[config.mk]
export PLATFORM = ihp-sg13g2
export DESIGN_NAME = io_uart
export DESIGN_NICKNAME = d
export VERILOG_FILES = /design/src/rtl/io_uart_pkg.sv /design/src/rtl/io_uart_fifo.sv /design/src/rtl/io_uart.sv
export SDC_FILE = /design/constraint.sdc
export NUM_CORES = 1
export LEC_CHECK = 0
export ABC_AREA = 1
export ABC_CLOCK_PERIOD_IN_PS = 2200
export BUFFER_PORTS_ARGS = -buffer_cell sg13g2_buf_2
export CAP_MARGIN = 20
export CELL_PAD_IN_SITES_DETAIL_PLACEMENT = 1
export CELL_PAD_IN_SITES_GLOBAL_PLACEMENT = 1
export CORE_MARGIN = 35
export CORE_UTILIZATION = 30
export DETAILED_ROUTE_END_ITERATION = 12
export PLACE_DENSITY = 0.61
export SYNTH_ARGS = -nofsm -noshare
export SYNTH_HDL_FRONTEND = slang
export SYNTH_HIERARCHICAL = 1
export SYNTH_SLANG_ARGS = --single-unit
[constraint.sdc]
create_clock -name clk -period 2.2 [get_ports clk]
set_input_delay 0.44 -clock clk [delete_from_list [all_inputs] [get_ports clk]]
set_output_delay 0.44 -clock clk [all_outputs]
set_load 0.05 [all_outputs]
[src/rtl/io_uart_pkg.sv]
// io_uart_pkg: register map, STATUS bit positions and TX FSM encodings for io_uart.
// Shared by the UART top, its FIFO and anything on the mmu side that talks to it.
// The optional parity feature is selected with `define IO_UART_PARITY_EN.
`timescale 1ns/1ps
package io_uart_pkg;

  // I/O word addresses as seen on io_addr
  localparam logic [7:0] IO_UART_TXDATA  = 8'h00;
  localparam logic [7:0] IO_UART_STATUS  = 8'h01;
  localparam logic [7:0] IO_UART_BAUDDIV = 8'h02;

  // STATUS bit positions
  localparam int ST_FULL   = 0;
  localparam int ST_EMPTY  = 1;
  localparam int ST_BUSY   = 2;
  localparam int ST_OVF    = 3;
  localparam int ST_PARITY = 4;

  // TX FSM encodings; TX_PARITY is only reachable when parity is compiled in
  typedef enum logic [2:0] {
    TX_IDLE   = 3'd0,
    TX_START  = 3'd1,
    TX_DATA   = 3'd2,
    TX_PARITY = 3'd3,
    TX_STOP   = 3'd4
  } tx_state_t;

  // Even parity: the bit that makes the total number of ones even
  function automatic logic even_parity(input logic [7:0] d);
    return ^d;
  endfunction

endpackage

[src/rtl/io_uart_fifo.sv]
// io_uart_fifo: generic synchronous FIFO with extra-MSB pointers for full/empty detection.
// Output dout is combinational from the read pointer (first-word fall-through).
// Push while full and pop while empty are ignored; push and pop together keep the count.
`timescale 1ns/1ps
module io_uart_fifo #(
  parameter int DEPTH = 4,
  parameter int WIDTH = 8
) (
  input  logic             clk,
  input  logic             resetb,
  input  logic             push,
  input  logic             pop,
  input  logic [WIDTH-1:0] din,
  output logic [WIDTH-1:0] dout,
  output logic             full,
  output logic             empty
);

  localparam int AW = $clog2(DEPTH);

  logic [AW:0]      wr_ptr;
  logic [AW:0]      rd_ptr;
  logic [WIDTH-1:0] mem [DEPTH];
  logic             do_push;
  logic             do_pop;

  // Pointers wrap naturally modulo 2*DEPTH; the MSB distinguishes full from empty
  assign full    = (wr_ptr[AW] != rd_ptr[AW]) && (wr_ptr[AW-1:0] == rd_ptr[AW-1:0]);
  assign empty   = (wr_ptr == rd_ptr);
  assign do_push = push && !full;
  assign do_pop  = pop && !empty;
  assign dout    = mem[rd_ptr[AW-1:0]];

  // Pointer update; reset discards any queued contents
  always_ff @(posedge clk or negedge resetb) begin
    if (!resetb) begin
      wr_ptr <= '0;
      rd_ptr <= '0;
    end else begin
      if (do_push) wr_ptr <= wr_ptr + 1'b1;
      if (do_pop)  rd_ptr <= rd_ptr + 1'b1;
    end
  end

  // Storage array; contents are don't-care until written
  always_ff @(posedge clk) begin
    if (do_push) mem[wr_ptr[AW-1:0]] <= din;
  end

endmodule

[src/rtl/io_uart.sv]
// io_uart: memory-mapped UART transmitter (8N1, or 8E1 when `define IO_UART_PARITY_EN).
// Latency: register reads return one cycle after the strobe; first start bit one cycle after a TXDATA write.
// Backpressure: none on the bus; TXDATA writes into a full FIFO are dropped and set sticky overflow.
`timescale 1ns/1ps
module io_uart
  import io_uart_pkg::*;
#(
  parameter int FIFO_DEPTH      = 4,
  parameter int DEFAULT_BAUDDIV = 867
) (
  input  logic        clk,
  input  logic        resetb,
  input  logic [7:0]  io_addr,
  input  logic        io_en,
  input  logic        io_we,
  input  logic [31:0] io_data_write,
  output logic [31:0] io_data_read,
  output logic        uart_tx
);

  localparam logic [15:0] BAUD_RST = 16'(DEFAULT_BAUDDIV);

`ifdef IO_UART_PARITY_EN
  localparam logic PARITY_PRESENT = 1'b1;
`else
  localparam logic PARITY_PRESENT = 1'b0;
`endif

  tx_state_t   state;
  tx_state_t   state_nxt;
  logic [15:0] baud;
  logic [15:0] bit_cnt;
  logic [2:0]  bit_idx;
  logic [7:0]  shreg;
  logic        overflow;
  logic        busy;
  logic        bit_end;
  logic        wr_txdata;
  logic        wr_status;
  logic        wr_baud;
  logic        rd_en;
  logic        fifo_push;
  logic        fifo_pop;
  logic        fifo_full;
  logic        fifo_empty;
  logic [7:0]  fifo_dout;
  logic [31:0] status_word;
  logic [31:0] rd_mux;
  logic        unused_wdata;

  assign wr_txdata = io_en && io_we && (io_addr == IO_UART_TXDATA);
  assign wr_status = io_en && io_we && (io_addr == IO_UART_STATUS);
  assign wr_baud   = io_en && io_we && (io_addr == IO_UART_BAUDDIV);
  assign rd_en     = io_en && !io_we;

  // Full is the pre-edge value, so a same-cycle pop never rescues a write into a full FIFO
  assign fifo_push    = wr_txdata && !fifo_full;
  assign bit_end      = (bit_cnt == 16'd0);
  assign unused_wdata = ^io_data_write[31:16];

  // Pop when idle with data waiting, or at the end of STOP to chain frames without a gap
  assign fifo_pop = !fifo_empty &&
                    ((state == TX_IDLE) || ((state == TX_STOP) && bit_end));

  io_uart_fifo #(
    .DEPTH (FIFO_DEPTH),
    .WIDTH (8)
  ) u_fifo (
    .clk    (clk),
    .resetb (resetb),
    .push   (fifo_push),
    .pop    (fifo_pop),
    .din    (io_data_write[7:0]),
    .dout   (fifo_dout),
    .full   (fifo_full),
    .empty  (fifo_empty)
  );

  // STATUS as seen at the sampling edge
  always_comb begin
    status_word            = 32'd0;
    status_word[ST_FULL]   = fifo_full;
    status_word[ST_EMPTY]  = fifo_empty;
    status_word[ST_BUSY]   = busy;
    status_word[ST_OVF]    = overflow;
    status_word[ST_PARITY] = PARITY_PRESENT;
  end

  // Read mux; unmapped and write-only addresses read as zero
  always_comb begin
    rd_mux = 32'd0;
    case (io_addr)
      IO_UART_STATUS:  rd_mux = status_word;
      IO_UART_BAUDDIV: rd_mux = {16'd0, baud};
      default:         rd_mux = 32'd0;
    endcase
  end

  // Bus-side registers: divisor, sticky overflow, and the held read data
  always_ff @(posedge clk or negedge resetb) begin
    if (!resetb) begin
      baud         <= BAUD_RST;
      overflow     <= 1'b0;
      io_data_read <= 32'd0;
    end else begin
      if (wr_baud) baud <= io_data_write[15:0];
      if (wr_txdata && fifo_full) overflow <= 1'b1;
      else if (wr_status)         overflow <= 1'b0;
      if (rd_en) io_data_read <= rd_mux;
    end
  end

  // TX FSM state register
  always_ff @(posedge clk or negedge resetb) begin
    if (!resetb) state <= TX_IDLE;
    else         state <= state_nxt;
  end

  // TX FSM next-state logic; every non-idle state lasts one bit period
  always_comb begin
    state_nxt = state;
    case (state)
      TX_IDLE:  if (!fifo_empty) state_nxt = TX_START;
      TX_START: if (bit_end) state_nxt = TX_DATA;
`ifdef IO_UART_PARITY_EN
      TX_DATA:   if (bit_end && (bit_idx == 3'd7)) state_nxt = TX_PARITY;
      TX_PARITY: if (bit_end) state_nxt = TX_STOP;
`else
      TX_DATA:  if (bit_end && (bit_idx == 3'd7)) state_nxt = TX_STOP;
`endif
      TX_STOP:  if (bit_end) state_nxt = fifo_empty ? TX_IDLE : TX_START;
      default:  state_nxt = TX_IDLE;
    endcase
  end

  // TX FSM outputs: line level is decoded from state so reset forces it high at once
  always_comb begin
    uart_tx = 1'b1;
    busy    = (state != TX_IDLE);
    case (state)
      TX_START:  uart_tx = 1'b0;
      TX_DATA:   uart_tx = shreg[bit_idx];
`ifdef IO_UART_PARITY_EN
      TX_PARITY: uart_tx = even_parity(shreg);
`endif
      default:   uart_tx = 1'b1;
    endcase
  end

  // Bit timer, data bit index and shift register; the divisor is sampled only at bit starts
  always_ff @(posedge clk or negedge resetb) begin
    if (!resetb) begin
      bit_cnt <= 16'd0;
      bit_idx <= 3'd0;
      shreg   <= 8'd0;
    end else begin
      if (fifo_pop) begin
        shreg   <= fifo_dout;
        bit_idx <= 3'd0;
      end else if ((state == TX_DATA) && bit_end) begin
        bit_idx <= bit_idx + 3'd1;
      end
      if (fifo_pop || ((state != TX_IDLE) && bit_end)) bit_cnt <= baud;
      else if (state != TX_IDLE)                        bit_cnt <= bit_cnt - 16'd1;
    end
  end

endmodule

==> results of run 1 <==
## critical path: cells and delay by family, from the launching register on
family / cells / cell delay (ps)
compound gates: 1 / 80
buf+inv: 2 / 260
flops: 1 / 210
simple gates: 11 / 1240
## power groups by stage
stage          logic, mW  registers, mW  clock network (mW)
2_1_floorplan      0.840           2.92                   0
3_3_place_gp        1.18           2.93                   0
3_5_place_dp        1.24           2.94                   0
4_1_cts             1.24           2.92                1.70
5_1_grt             1.41           2.93                1.77
6_report            1.22           2.91                1.67
## cell families after synthesis
| kind of cell | share of synthesized area [%] |
|---|---|
| flops | 53.0 |
| other cells | 0.155 |
| xor+xnor | 2.02 |
| buf+inv | 7.60 |
| mux | 0.194 |
| simple gates | 26.7 |
| compound gates | 10.4 |
## metrics by stage
stage / util, % / hold WS [ps] / setup slack, ps
4_1_cts: 36.7 / 260 / 253
3_3_place_gp: 34.0 / 276 / 215
5_1_grt: 36.7 / 264 / -1.01
3_5_place_dp: 34.0 / 279 / 169
2_1_floorplan: - / 266 / 208
6_report: 36.7 / 285 / 292
## path summary, 6_finish.rpt
kind,endpoint,slack (ps),startpoint
max in group asynchronous,bit_idx[1],1230,resetb
min reg2reg,u_fifo/mem[3][7],290,u_fifo/mem[3][7]
min,baud[8],290,io_data_write[8]
max reg2reg,bit_cnt[7],290,bit_cnt[0]
min in group asynchronous,io_data_read[11],370,resetb
max,bit_cnt[7],290,bit_cnt[0]
## repair_timing
item | CTS | global route
setup endpoints to repair | 0 | 1
endpoints found under the hold margin | 0 | 0
resized for setup | 0 | 1
## state kept, by name (all words and copies together) (netlist names)
signal / cells
bit_cnt: 16
overflow: 1
state: 3
bit_idx: 3
io_data_read: 16
u_fifo/rd_ptr: 3
u_fifo/wr_ptr: 3
u_fifo/mem: 32
baud: 16
shreg: 8
## final cells by class
| type | instances | area, µm² |
|---|---|---|
| clock buffer | 17 | 749 |
| clock inverter | 11 | 59.9 |
| fill | 2177 | 19000 |
| inverter | 60 | 327 |
| multi-input combinational | 424 | 3670 |
| sequential | 101 | 4950 |
| tie | 48 | 348 |
| timing repair buffer | 108 | 902 |
## Yosys cell counts (all sizes together)
master / n / area (µm²)
tielo: 1 / 7.26
nand3: 31 / 281
nor2: 43 / 316
or2: 1 / 9.07
nor2b: 4 / 36.3
buf: 46 / 383
nor3: 8 / 94.3
nand3b: 1 / 12.7
and2: 1 / 9.07
o21ai: 56 / 508
inv: 60 / 327
a21o: 2 / 25.4
a22oi: 12 / 130
nand2b: 8 / 72.6
nor4: 1 / 10.9
nand4: 35 / 381
a221oi: 1 / 14.5
mux2: 1 / 18.1
tiehi: 1 / 7.26
a21oi: 32 / 290
dfrbpq: 101 / 4950
xor2: 6 / 87.1
xnor2: 7 / 102
nand2: 174 / 1270
## layer usage
| layer | up-vias | track usage [%] |
|---|---|---|
| Metal3 | 33 | 7.53 |
| Metal5 | - | 0 |
| Metal2 | 2068 | 11.6 |
| Metal1 | 2365 | - |
| Metal4 | 0 | 0 |
==> flow_summary.toml, run 1 <==
[sta]
finClkSkew_ps = 12.9
post-route-min-period_ps = 1910
relSlewSlack_pct = 82.3
drv_fanout = 1
hold_viol_final = 0
setup-tns-final_ps = 0
fin_crit_sh_pct = 86.7
drv_slew = 0
setup-violations-final = 0
timing.fmax_ghz = 0.524
tightest_slew_ps = 445
rsz0062_at_grt = "true"

[pwr]
internal_power_mw = 4.34
p_seq_share_pct = 50.2
switching_share_pct = 25.2
powerDensity_nw_per_um2 = 528
clkPwrFrac_pct = 28.8
pwr-share-comb_pct = 21.0
p_sw_mw = 1.46
power.total_mw = 5.81
power.leakage_nw = 1160
ir_worst_vdd_mv = 9.62

[logic_synthesis]
syn_inst = 633
synth_seq_area_share_pct = 53.0
syn_avg_cell_area_um2 = 14.8
ys_seq_elements = 101
yosys_warnings = 4
yosysUniqueCellTypes = 30
syn_area_um2 = 9340

[route]
route.metal3.wl_um = 9250
dr.max_layer_used = "Metal4"
dr.pass1.iters = 4
metal2_length_um = 11700
drc = 0
metal4WireLength_um = 217
wl_per_cell_um = 27.5
drt_iter0_markers = 169
ant_nets = 0
via_per_inst = 5.81
vias = 4466
wirelength_um = 21200

[floorplan]
placementRows = 45
core_um2 = 30000
dieWidth_um = 246
start_util_pct = 31.2
io_pins = 77
die_h_um = 246
dieArea_um2 = 60700
tapCellCount = 0

[final_layout]
nets = 804
layout-drive-gt1-share_pct = 9.62
final_cell_mix = "nand2_1, dfrbpq_1, inv_1, buf_1, o21ai_1"
stdcell_count = 769
final_common_cell = "nand2_1"
stdcell_area_um2 = 11000
n_antenna_cell = 0
area_delta_synth_final_pct = 17.8

[place]
post-place-cells = 741
dp_hpwl_um = 16800
post_dp_cell_area_um2 = 10200
portBuffers = 44
gp_congestion = 0.531

[critical_path]
crit_type = "reg2reg"
crit_chain = "nor2_2 -> nand3_1 -> nor3_2 -> nand3_1 -> nor3_2 -> nand3_1 -> nor3_2 -> nand3_1 -> nand2_2 -> buf_4 -> buf_1 -> a21oi_1 -> nand2_1 -> nand2_1"
crit_top_cell = "nand3_1"
arrival_ps = 2090
slowest_stage = "dfrbpq_1"
worst_setup_path_start_kind = "register"
crit_required_ps = 2380
rr_worst_depth = 14
worst_path_largest_cell_delay_ps = 210
crit_path_end_kind = "register"
cp_max_fo = 7

[status]
outcome = "finished with violations"
violations = "fanout limit"

[clock_tree]
clk_pin_slew_ps = 30
cts-root-buf = "buf_8"
cts_tree = "built"
clock_path_buffers = 2
postCtsSetupBuffers = 0
numCtsBuffers = 17
cts.sinks = 101
insertion_delay_ps = 310
cts_hold_buffers = 0
htreeDepth = 4

[grt]
grtUsageTotal_pct = 4.68
grt_pass1_wl_um = 33000
antenna_found_initial = 0
grt_pass1_vias = 4875
grt_max_degree = 17
overflow = 0

[hold_path]
hold_path.class = "in2reg"
whs_path_depth = 2

[flow_run]
max_cap_violations = 0
Power figures use the tool's default switching activity.
==> run 2: changes to the inputs <==
SYNTH_HIERARCHICAL = unset   (was 1)
==> flow_summary.toml, run 2 <==
[route]
wl_per_cell_um = 26.7
vias = 3950
dr.pass1.iters = 4
via_per_inst = 5.65
drc = 0
metal2_length_um = 10500
metal4WireLength_um = 196
drt_iter0_markers = 182
wirelength_um = 18700
ant_nets = 0
route.metal3.wl_um = 8010

[critical_path]
worst_setup_path_start_kind = "register"
crit_required_ps = 2360
arrival_ps = 2010
r2r_start = "bit_cnt[0]"
crit_type = "reg2reg"
crit_path_end_kind = "register"
cp_max_fo = 8
worstSetupStartpoint = "bit_cnt[0]"
ff2ff_setup_slack_ps = 350

[logic_synthesis]
synth_seq_area_share_pct = 54.9
yosysTopAreaCell = "dfrbpq_1"
yosys_warnings = 1
synth_top_area_share_pct = 54.9
syn_avg_cell_area_um2 = 15.6
yosys-top-cells-count = "nand2_1, dfrbpq_1, inv_1, o21ai_1, buf_1"
yosysUniqueCellTypes = 30
ys.flop_type = "dfrbpq_1"
syn_inst = 577
synth.most_common_cell = "nand2_1"
yosys-top-cells-area = "dfrbpq_1, nand2_1, o21ai_1"
syn_area_um2 = 9010
ys_seq_elements = 101

[place]
dp_hpwl_um = 15000
gp_congestion = 0.520
post-place-ws_ps = 299
portBuffers = 44

[floorplan]
tapCellCount = 0
dieArea_um2 = 59200
dieWidth_um = 243
start_util_pct = 30.6
die_h_um = 243
placementRows = 45
io_pins = 77
core_um2 = 29500

[grt]
overflow = 0
grtUsagemetal2_pct = 10.9
grt.busiest_layer = "Metal2"
grtUsageTotal_pct = 4.34
grt_max_degree = 17
grt_use_metal3_pct = 6.86
grtUsagemetal4_pct = 0
grt_pass1_vias = 4334
grt_pass1_wl_um = 29300
antenna_found_initial = 0

[sta]
hold_viol_final = 0
relSlewSlack_pct = 85.8
setup_slack_ps = 350
drv_fanout = 1
setup-violations-final = 0
rsz0062_at_grt = "false"
drv_slew = 0
fin_crit_sh_pct = 84.1
post-route-min-period_ps = 1850
timing.fmax_ghz = 0.541
tightest_slew_ps = 357
finClkSkew_ps = 8.79
setup-tns-final_ps = 0

[pwr]
power.leakage_nw = 1170
powerDensity_nw_per_um2 = 422
ir_worst_vdd_mv = 21.2

[clock_tree]
cts-root-buf = "buf_8"
htreeDepth = 4
postCtsSetupBuffers = 0
cts_hold_buffers = 0
clk_pin_slew_ps = 30
cts_tree = "built"
clock_path_buffers = 2
numCtsBuffers = 17
cts.sinks = 101
cts_resized = 0
insertion_delay_ps = 300

[final_layout]
largest_register_ffs = 32
layout-drive-gt1-share_pct = 10.6
area_delta_synth_final_pct = 16.9
final_cell_mix = "nand2_1, dfrbpq_1, inv_1, o21ai_1, buf_2"
final_common_cell = "nand2_1"
n_antenna_cell = 0
nets = 734

[hold_path]
hold_path.class = "in2reg"
hold_start = "io_data_write[8]"

[status]
violations = "fanout limit"
outcome = "finished with violations"

[flow_run]
max_cap_violations = 0
==> run 2: worst max-delay path, stage by stage, from the launching register on <==
cell	delay, ps
dfrbpq_1	210
nor2_2	100
nand4_1	150
nor3_2	140
nand4_1	190
nor2_2	100
nand3_1	170
nand2_2	140
nand2_1	140
buf_4	130
buf_2	110
o21ai_1	100
==> run 2: final timing paths <==
kind | to | cells after the start
max | shreg[6] | 11
max reg2reg | shreg[6] | 11
max in group asynchronous | baud[7] | 4
min reg2reg | u_fifo.mem[0][1] | 2
min | baud[8] | 2
min in group asynchronous | io_data_read[11] | 1
==> run 2: layout make-up <==
class                           count  area [µm²]
Fill cell                        2131       18900
Sequential cell                   101        4950
Multi-Input combinational cell    375        3370
Clock buffer                       17         749
Timing Repair Buffer               88         737
Tie cell                           48         348
Inverter                           59         321
Clock inverter                     11        59.9
==> run 2: per-stage QoR <==
step | std cells | util, % | power, mW | instance area, µm² | hold WS, ps
final | 699 | 35.7 | 4.45 | 10500 | 282
after global routing | 699 | 35.7 | 4.59 | 10500 | 255
after CTS | 699 | 35.7 | 4.48 | 10500 | 265
after detailed placement | 671 | 33.0 | 2.80 | 9720 | 280
after global placement | 671 | 33.0 | 2.78 | 9720 | 276
after floorplan | 623 | - | 2.72 | 9350 | 260
==> run 2: logic make-up after synthesis <==
kind of cell / after synthesis / synth area share, %
simple gates: 248 / 22.4
compound gates: 108 / 11.8
flops: 101 / 54.9
buf+inv: 99 / 7.55
xor+xnor: 16 / 2.58
mux: 3 / 0.604
other cells: 2 / 0.161
==> run 2: per-layer routing <==
metal | vias to the layer above | part of all wire (%)
Metal1 | 2134 | -
Metal5 | - | 0
Metal2 | 1778 | 56
Metal3 | 38 | 43
Metal4 | 0 | 1.1
==> run 2: report_power, final <==
part,internal [mW],switching (mW)
sequential,2.52,0.0368
clock,1.10,0.565
combinational,0.0718,0.143
total,3.70,0.745
